$ cat src/rtl/pe_sequencer_pkg.sv
`default_nettype none
// ============================================================================
// pe_sequencer_pkg : FSM state encoding, pe_ctl bit indices, default widths
// Revision 1.0
// ============================================================================
package pe_sequencer_pkg;

    localparam int ADDR_W_DEF  = 16;
    localparam int INST_AW_DEF = 8;
    localparam int RES_AW_DEF  = 8;
    localparam int DATA_W      = 32;
    localparam int CNT_W       = 8;

    localparam int CTL_FIRST = 0;
    localparam int CTL_LAST  = 1;

    typedef enum logic [2:0] {
        IDLE   = 3'd0,
        FETCH  = 3'd1,
        DECODE = 3'd2,
        ISSUE  = 3'd3,
        DRAIN  = 3'd4
    } seq_state_e;

endpackage
`default_nettype wire

$ cat src/rtl/pe_seq_fsm.sv
`default_nettype none
// ============================================================================
// pe_seq_fsm : run-control state register and next-state logic
// Revision 1.0
// ============================================================================
module pe_seq_fsm
    import pe_sequencer_pkg::*;
(
    input  logic       clk,
    input  logic       rst_n,
    input  logic       start,
    input  logic       inst_num_zero,
    input  logic       skip,
    input  logic       last_beat,
    input  logic       more,
    input  logic       drain_ok,
    output seq_state_e state,
    output logic       run_start,
    output logic       done_set
);

    seq_state_e state_nxt;

    always_ff @(posedge clk or negedge rst_n) begin
        if (!rst_n) begin
            state <= IDLE;
        end else begin
            state <= state_nxt;
        end
    end

    always_comb begin
        state_nxt = state;
        run_start = 1'b0;
        done_set  = 1'b0;
        case (state)
            IDLE: begin
                if (start) begin
                    if (inst_num_zero) begin
                        done_set = 1'b1;
                    end else begin
                        run_start = 1'b1;
                        state_nxt = FETCH;
                    end
                end
            end
            FETCH: begin
                state_nxt = DECODE;
            end
            DECODE: begin
                if (skip) begin
                    state_nxt = more ? FETCH : DRAIN;
                end else begin
                    state_nxt = ISSUE;
                end
            end
            ISSUE: begin
                if (last_beat) begin
                    state_nxt = more ? FETCH : DRAIN;
                end
            end
            DRAIN: begin
                if (drain_ok) begin
                    done_set  = 1'b1;
                    state_nxt = IDLE;
                end
            end
            default: begin
                state_nxt = IDLE;
            end
        endcase
    end

endmodule
`default_nettype wire

$ cat src/rtl/pe_sequencer.sv
`default_nettype none
// ============================================================================
// pe_sequencer : fetches beat counts, streams PE operands, collects results
// Revision 1.0
// ============================================================================
module pe_sequencer
    import pe_sequencer_pkg::*;
#(
    parameter int ADDR_W  = ADDR_W_DEF,
    parameter int INST_AW = INST_AW_DEF,
    parameter int RES_AW  = RES_AW_DEF
) (
    input  logic               clk,
    input  logic               rst_n,
    input  logic               start,
    input  logic [INST_AW-1:0] inst_num,
    output logic [INST_AW-1:0] inst_addr,
    output logic               inst_rd,
    input  logic [CNT_W-1:0]   inst_data,
    output logic [ADDR_W-1:0]  neuron_addr,
    output logic [ADDR_W-1:0]  weight_addr,
    output logic               pe_vld_i,
    output logic [1:0]         pe_ctl,
    input  logic               pe_vld_o,
    input  logic [DATA_W-1:0]  pe_result,
    output logic               res_we,
    output logic [RES_AW-1:0]  res_addr,
    output logic [DATA_W-1:0]  res_data,
    output logic               busy,
    output logic               done,
    output logic               err
);

    seq_state_e         state;
    logic               run_start;
    logic               done_set;

    logic [INST_AW-1:0] num;
    logic [INST_AW-1:0] idx;
    logic [CNT_W-1:0]   beat_cnt;
    logic [CNT_W-1:0]   beat;
    logic [ADDR_W-1:0]  naddr;
    logic [ADDR_W-1:0]  waddr;
    logic [INST_AW:0]   outstanding;

    logic               in_issue;
    logic               skip;
    logic               last_beat;
    logic               more;
    logic               idx_adv;
    logic               result_ok;
    logic               result_bad;
    logic               idle_start;

    assign in_issue   = (state == ISSUE);
    assign skip       = (inst_data == '0);
    assign last_beat  = in_issue && (beat == beat_cnt - CNT_W'(1));
    assign more       = (idx != num - INST_AW'(1));
    assign idx_adv    = ((state == DECODE) && skip) || last_beat;
    assign result_ok  = pe_vld_o && (outstanding != '0);
    assign result_bad = pe_vld_o && (outstanding == '0);
    assign idle_start = (state == IDLE) && start;

    pe_seq_fsm u_fsm (
        .clk           (clk),
        .rst_n         (rst_n),
        .start         (start),
        .inst_num_zero (inst_num == '0),
        .skip          (skip),
        .last_beat     (last_beat),
        .more          (more),
        .drain_ok      (outstanding == '0),
        .state         (state),
        .run_start     (run_start),
        .done_set      (done_set)
    );

    // Strobes decode straight from state so an async reset drops them at once.
    assign inst_addr         = idx;
    assign inst_rd           = (state == FETCH);
    assign pe_vld_i          = in_issue;
    assign pe_ctl[CTL_FIRST] = in_issue && (beat == '0);
    assign pe_ctl[CTL_LAST]  = last_beat;
    assign neuron_addr       = naddr;
    assign weight_addr       = waddr;
    assign busy              = (state != IDLE);

    always_ff @(posedge clk or negedge rst_n) begin
        if (!rst_n) begin
            num      <= '0;
            idx      <= '0;
            naddr    <= '0;
            waddr    <= '0;
            beat_cnt <= '0;
            beat     <= '0;
        end else begin
            if (run_start) begin
                num   <= inst_num;
                idx   <= '0;
                naddr <= '0;
                waddr <= '0;
            end else begin
                if (idx_adv && more) begin
                    idx <= idx + INST_AW'(1);
                end
                if (in_issue) begin
                    naddr <= naddr + ADDR_W'(1);
                    waddr <= waddr + ADDR_W'(1);
                end
            end
            if (state == DECODE) begin
                beat_cnt <= inst_data;
                beat     <= '0;
            end else if (in_issue) begin
                beat <= beat + CNT_W'(1);
            end
        end
    end

    // One result is owed per issued dot product; a stray result never decrements.
    always_ff @(posedge clk or negedge rst_n) begin
        if (!rst_n) begin
            outstanding <= '0;
        end else begin
            case ({last_beat, result_ok})
                2'b10:   outstanding <= outstanding + (INST_AW + 1)'(1);
                2'b01:   outstanding <= outstanding - (INST_AW + 1)'(1);
                default: outstanding <= outstanding;
            endcase
        end
    end

    always_ff @(posedge clk or negedge rst_n) begin
        if (!rst_n) begin
            res_we   <= 1'b0;
            res_data <= '0;
            res_addr <= '0;
            err      <= 1'b0;
            done     <= 1'b0;
        end else begin
            res_we <= result_ok;
            if (result_ok) begin
                res_data <= pe_result;
            end
            if (run_start) begin
                res_addr <= '0;
            end else if (res_we) begin
                res_addr <= res_addr + RES_AW'(1);
            end
            if (result_bad) begin
                err <= 1'b1;
            end else if (idle_start) begin
                err <= 1'b0;
            end
            done <= done_set;
        end
    end

endmodule
`default_nettype wire

$ cat config.mk
export PLATFORM = asap7
export DESIGN_NAME = pe_sequencer
export DESIGN_NICKNAME = d
export VERILOG_FILES = /design/src/rtl/pe_sequencer_pkg.sv /design/src/rtl/pe_seq_fsm.sv /design/src/rtl/pe_sequencer.sv
export SDC_FILE = /design/constraint.sdc
export NUM_CORES = 1
export LEC_CHECK = 0
export ABC_AREA = 1
export BUFFER_PORTS_ARGS = -buffer_cell BUFx2_ASAP7_75t_R
export CORE_MARGIN = 2
export CORE_UTILIZATION = 45
export CORNER = BC
export CTS_CLUSTER_SIZE = 16
export DETAILED_ROUTE_END_ITERATION = 8
export PLACE_DENSITY = 0.68
export SETUP_SLACK_MARGIN = 20.0
export SLEW_MARGIN = 20
export SYNTH_ARGS = -nofsm -noshare
export SYNTH_HDL_FRONTEND = slang
export SYNTH_SLANG_ARGS = --single-unit
$ cat constraint.sdc
# times in ps, capacitances in fF
create_clock -name clk -period 650 [get_ports clk]
set_clock_uncertainty 5 [all_clocks]
set_input_delay 130 -clock clk [delete_from_list [all_inputs] [get_ports clk]]
set_output_delay 130 -clock clk [all_outputs]
set_load 0.5 [all_outputs]
==> results of run 1 <==
==> kinds of logic (layout without fill, tap and decap cells) <==
| kind of cell | after synthesis | in the layout |
|---|---|---|
| simple gates | 269 | 269 |
| other cells | 1 | 119 |
| buf+inv | 178 | 326 |
| flops | 119 | 119 |
| fa+ha+maj | 2 | 2 |
| xor+xnor | 25 | 25 |
| compound gates | 148 | 148 |
==> cells in the final DEF (no fill, tap or decap), types with 4 or more instances in the layout <==
| cell type | netlist | layout |
|---|---|---|
| AND2x2 | 21 | 21 |
| AND3x1 | 96 | 96 |
| AND4x1 | 5 | 5 |
| AND5x1 | 4 | 4 |
| AO21x1 | 81 | 81 |
| AO32x1 | 5 | 5 |
| AOI21x1 | 10 | 10 |
| BUFx10 | 0 | 16 |
| BUFx12 | 0 | 5 |
| BUFx2 | 21 | 140 |
| BUFx3 | 2 | 4 |
| DFFASRHQNx1 | 119 | 119 |
| INVx1 | 148 | 148 |
| INVx2 | 4 | 4 |
| NAND2x1 | 49 | 49 |
| NAND2x2 | 5 | 5 |
| NAND3x1 | 8 | 8 |
| NOR2x1 | 60 | 60 |
| NOR3x1 | 4 | 4 |
| OA211x2 | 4 | 4 |
| OA21x2 | 27 | 27 |
| OAI21x1 | 13 | 13 |
| OR4x1 | 6 | 6 |
| TIEHIx1 | 1 | 119 |
| XOR2x2 | 22 | 22 |
==> critical path, cell delays in order, from the launching register on <==
cell and delay [ps]:
DFFASRHQNx1 65, INVx3 16, NAND2x2 13, NOR2x2 40, OAI21x1 18, AOI21x1 13, NAND2x1 12, INVx1 10
AND5x1 35, BUFx2 17
==> stage by stage <==
| stage | hold slack (ps) | worst slack (ps) | instance area (sq um) | power [mW] |
|---|---|---|---|---|
| after floorplan | 34.7 | 295 | 104 | 0.911 |
| after global placement | 35.9 | 217 | 115 | 1.01 |
| after detailed placement | 36.6 | 215 | 115 | 1.01 |
| after CTS | 37.1 | 207 | 121 | 1.35 |
| after global routing | 38.8 | 194 | 121 | 1.40 |
| final | 37.1 | 210 | 121 | 1.35 |
==> Yosys cell counts, types with 2 or more instances <==
cell type and n:
XOR2x2 22, OA21x2 27, OR2x2 3, OAI21x1 13
AO32x1 5, INVx2 4, NOR2x2 2, AND2x2 21
FAx1 2, AND5x1 4, AO21x1 81, BUFx3 2
DFFASRHQNx1 119, NOR3x1 4, XOR2x1 2, NAND3x1 8
AO21x2 2, AOI22x1 2, NOR2x1 60, AOI21x1 10
AND4x1 5, NAND2x2 5, OA211x2 4, AND3x1 96
OR3x1 3, INVx1 148, NAND2x1 49, BUFx2 21
OR4x1 6
==> metal layers <==
layer	routed length (um)	part of all wire [%]	vias to the layer above
M7	0	0	-
M6	0	0	4
M5	138	6.6	6
M4	173	8.3	118
M3	980	47	358
M2	791	38	3942
M1	-	-	2754
==> power breakdown <==
part / leakage [nW] / switching, mW / internal, mW
combinational: 43.7 / 0.318 / 0.284
sequential: 13.1 / 0.0719 / 0.331
clock: 5.12 / 0.116 / 0.224
total: 61.9 / 0.506 / 0.839
==> path summary, 6_finish.rpt <==
kind / end / from / depth (start not counted) / slack [ps]
setup / recovery: pe_ctl[1] / u_fsm.state[0] / 9 / 210
setup reg to reg: outstanding[8] / outstanding[4] / 14 / 218
min in group asynchronous: res_data[7] / rst_n / 1 / 84
max in group asynchronous: res_data[10] / rst_n / 2 / 418
hold / removal: outstanding[4] / outstanding[4] / 1 / 37
hold reg to reg: outstanding[4] / outstanding[4] / 1 / 37
==> cell type report <==
| cell class | count | share of cell area (%) |
|---|---|---|
| inverter | 153 | 5.61 |
| multi-input combinational | 444 | 36.9 |
| clock buffer | 27 | 4.31 |
| sequential | 119 | 37.4 |
| tie | 119 | 4.31 |
| tap | 108 | 2.61 |
| clock inverter | 4 | 0.266 |
| timing repair buffer | 142 | 8.62 |
==> flip-flops by register name (all words and copies together), names as in the netlist <==
name / flops
neuron_addr: 16
beat_cnt: 8
outstanding: 9
num: 8
u_fsm.state: 3
res_addr: 8
weight_addr: 16
err: 1
inst_addr: 8
done: 1
beat: 8
res_data: 32
res_we: 1
==> impl_metrics.toml, run 1 <==
[placed_design]
hpwl_um = 1580
placedCellCount = 1085
routabilityCongestion = 0.535
portBuffers = 139

[drt]
drt_iter0_markers = 142
route.detailed.wl_per_inst_um = 1.87
drc_errors = 0
vias = 7182
first_pass_iters = 3
via_per_inst = 6.44
antenna_left = 0
wl_um = 2080

[setup_path]
end_kind = "output pin"
path_class = "reg -> out"
crit_path_start_kind = "flip-flop"
cp.required_ps = 515
cp.arrival_ps = 305
crit_fanout = 27

[synth]
synth_top_cell_area_share_pct = 45.8
synth_area_leader_cell = "DFFASRHQNx1"
ys_async_sr_fraction_pct = 100
yosysSeqAreaShare_pct = 45.8
synthSimpleGateAreaFrac_pct = 25.8
synthCells = 742
synth_comb_area_leader = "simple AND/OR/NAND/NOR gates"
syn_area_per_cell_sq_um = 0.133
ys_warn_count = 1
ys_top_cells_by_area = "DFFASRHQNx1, AND3x1, AO21x1"
syn_area_sq_um = 98.5
synthXorXnorAreaFrac_pct = 4.12
synth_flop_cell = "DFFASRHQNx1"
synth_seq_cells = 119
synth_cell_types = 41
synthAdderAreaFrac_pct = 0.415
synth_compound_area_share_pct = 15.0

[timing]
fmax_mhz = 2270
min_period_ps = 440
setup_viol_count_final = 0
finalHoldViolations = 0
fin_crit_sh_pct = 67.7
worstMarginPinSlew_ps = 234
rsz0062_at_grt = "no"
setup_tns_ps = 0
relSlewSlack_pct = 27.0
slew_violations = 0

[clocking]
post_cts_resize_count = 0
cts.clk_slew.worst_paths_ps = 11
cts.path.max_buffers = 2
htree_levels = 4
numCtsBuffers = 17
cts-root-buf = "BUFx4"
insertion_delay_ps = 62
cts.sinks = 119
cts_tree = "done"
cts_hold_buf = 0
cts_setup_buffers = 0

[floorplan]
fp.coreArea_sq_um = 214
rows = 54
die_y_um = 18.8
io_pins = 140
die_width_um = 18.8
fp.dieArea_sq_um = 353
start_util_pct = 46.0

[outcome]
status = "finished clean"

[power_and_ir_drop]
peakVddDrop_v = 0.00252
p_per_area_mw_per_mm2 = 11100
p_leak_nw = 61.9

[finish]
area_growth_syn_to_layout_pct = 22.6
drive_above_1_share_pct = 26.4
multi_input_area_sq_um = 44.6
final_nets = 1050
n_fill_cell = 1198
diodes = 0
post-route-util_pct = 56.4
instances_no_fill = 1116
register_area_sq_um = 45.1

[grt]
grt_max_degree = 80
top_usage_layer = "M2"
grt_util_all_layers_pct = 7.21
grt_use_m3_pct = 13.9
gr-total-overflow = 0
grt_pass1_wl_um = 3300
gr-usage-m4_pct = 2.69
grt_util_m2_pct = 15.9
grt_pass1_vias = 6539

[flow_run]
cap_violations = 0

[hold_path]
hold_path_class = "reg -> reg"
Note: power is estimated with default switching activity, not from simulation.
==> inputs of run 2 (changes only) <==
Settings changed: PLACE_DENSITY 0.68 to 0.7.
Clock period 650 ps to 370 ps, I/O delays scaled along.
==> run 2 against run 1 <==
Against the previous run: first-iteration DRC count up 14%; die area unchanged; largest power group unchanged; critical endpoint unchanged; setup slack worse by 180 ps; non-clock buffer count up 22; critical path type unchanged.
==> impl_metrics.toml, run 2 (synthesis gave the netlist of run 1 again) <==
[timing]
rsz0062_at_grt = "yes"
holdWs_ps = 13.1
worstMarginPinSlew_ps = 178
relSlewSlack_pct = 44.4
finalHoldViolations = 0
setup_tns_ps = 0
setup_viol_count_final = 0
min_period_ps = 340
slew_violations = 0
fin_crit_sh_pct = 91.9
fmax_mhz = 2940
setup_ws_ps = 30.1

[drt]
antenna_left = 0
wl_um = 2120
route.detailed.wl_per_inst_um = 1.86
via_per_inst = 6.39
drt_iter0_markers = 162
first_pass_iters = 4
drc_errors = 0
vias = 7274

[finish]
drive_above_1_share_pct = 28.2
finalInstanceArea_sq_um = 123
final_nets = 1072
area_growth_syn_to_layout_pct = 24.6
instances_no_fill = 1139
layout_common_cells = "INVx1, BUFx2, DFFASRHQNx1, TIEHIx1, AND3x1"
post-route-util_pct = 57.3
final_common_cell = "INVx1"
diodes = 0
regMostFlops = "res_data"
largest_reg_flops = 32

[clocking]
htree_levels = 4
cts-root-buf = "BUFx4"
cts.path.max_buffers = 2
cts.clk_slew.worst_paths_ps = 12
cts.sinks = 119
numCtsBuffers = 17
insertion_delay_ps = 64
cts_tree = "done"

[grt]
grt_pass1_vias = 6634
grt_pass1_wl_um = 3310
gr-total-overflow = 0
grt_max_degree = 88
grt_util_all_layers_pct = 7.29

[placed_design]
place_area_sq_um = 116
portBuffers = 139
place_ws_ps = 22.6
routabilityCongestion = 0.557
hpwl_um = 1590
placedCellCount = 1091

[power_and_ir_drop]
clkPwrFrac_pct = 23.0
p_per_area_mw_per_mm2 = 19400
sw_frac_of_total_pct = 39.2
p_sw_uw = 932
peakVddDrop_v = 0.00535
finalPower_mw = 2.38
power_frac_comb_pct = 47.8
p_leak_nw = 63.5
p_int_mw = 1.45
power_frac_seq_pct = 29.1

[setup_path]
cp.arrival_ps = 261
slowest_delay_ps = 55
crit_fanout = 6
cp.required_ps = 291
crit_chain = "NAND3x2, BUFx6f, XOR2x1, XOR2x2, AOI21x1, AND5x2, BUFx2"
path_class = "reg -> out"
crit_slowest_cell = "DFFASRHQNx1"
crit_path_start_kind = "flip-flop"
end_kind = "output pin"

[floorplan]
start_util_pct = 46.0
rows = 54
io_pins = 140
die_y_um = 18.8
fp.dieArea_sq_um = 353
die_width_um = 18.8
fp.coreArea_sq_um = 214

[flow_run]
cap_violations = 0

[hold_path]
hold_path_class = "in -> async"

[outcome]
status = "finished clean"
-- run 2: final cells by class --
| cell class | instances | area (sq um) |
|---|---|---|
| Clock buffer | 20 | 3.95 |
| Multi-Input combinational cell | 444 | 44.7 |
| Inverter | 153 | 6.79 |
| Tap cell | 108 | 3.15 |
| Sequential cell | 119 | 45.1 |
| Fill cell | 1197 | 91.4 |
| Tie cell | 119 | 5.21 |
| Clock inverter | 12 | 1.30 |
| Timing Repair Buffer | 164 | 12.5 |
-- run 2: critical path: cells and delay by family, from the launching register on --
family,cells,cell delay [ps]
and+or+nand+nor,2,59
buffers and inverters,2,33
DFF,1,55
xor gates and xnor gates,2,39
AOI/OAI and AO/OA,1,13
-- run 2: final timing paths --
path                       slack, ps  depth (start not counted)        endpoint      startpoint
hold / removal                    13                          1    res_data[11]           rst_n
hold reg to reg                   37                          1  outstanding[4]  outstanding[4]
setup / recovery                  30                          7       pe_ctl[1]     beat_cnt[0]
min in group clk                  19                          2          num[5]     inst_num[5]
setup reg to reg                  31                         17  outstanding[8]     beat_cnt[0]
max in group asynchronous        246                          2          num[1]           rst_n
-- run 2: what timing repair did --
action                                  4_1_cts  5_1_grt
hold buffers                                  0        0
pin swaps                                     1       15
resized for setup                             1        2
setup buffers                                 9        7
endpoints found under the setup margin        2        3
-- run 2: power by group through the flow --
stage	Clock, mW	Sequential (mW)	Combinational [mW]
2_1_floorplan	0	0.688	0.913
3_3_place_gp	0	0.708	1.07
3_5_place_dp	0	0.710	1.07
4_1_cts	0.555	0.694	1.12
5_1_grt	0.572	0.702	1.20
6_report	0.547	0.693	1.14
-- run 2: per-layer routing --
| layer | GRT usage, % | vias to the layer above | wire, um |
|---|---|---|---|
| M2 | 15.8 | 3962 | 778 |
| M3 | 14.4 | 384 | 1020 |
| M6 | 0 | 2 | 0 |
| M4 | 2.49 | 126 | 182 |
| M1 | - | 2798 | - |
| M5 | 3.24 | 2 | 144 |
| M7 | 0 | - | 0 |
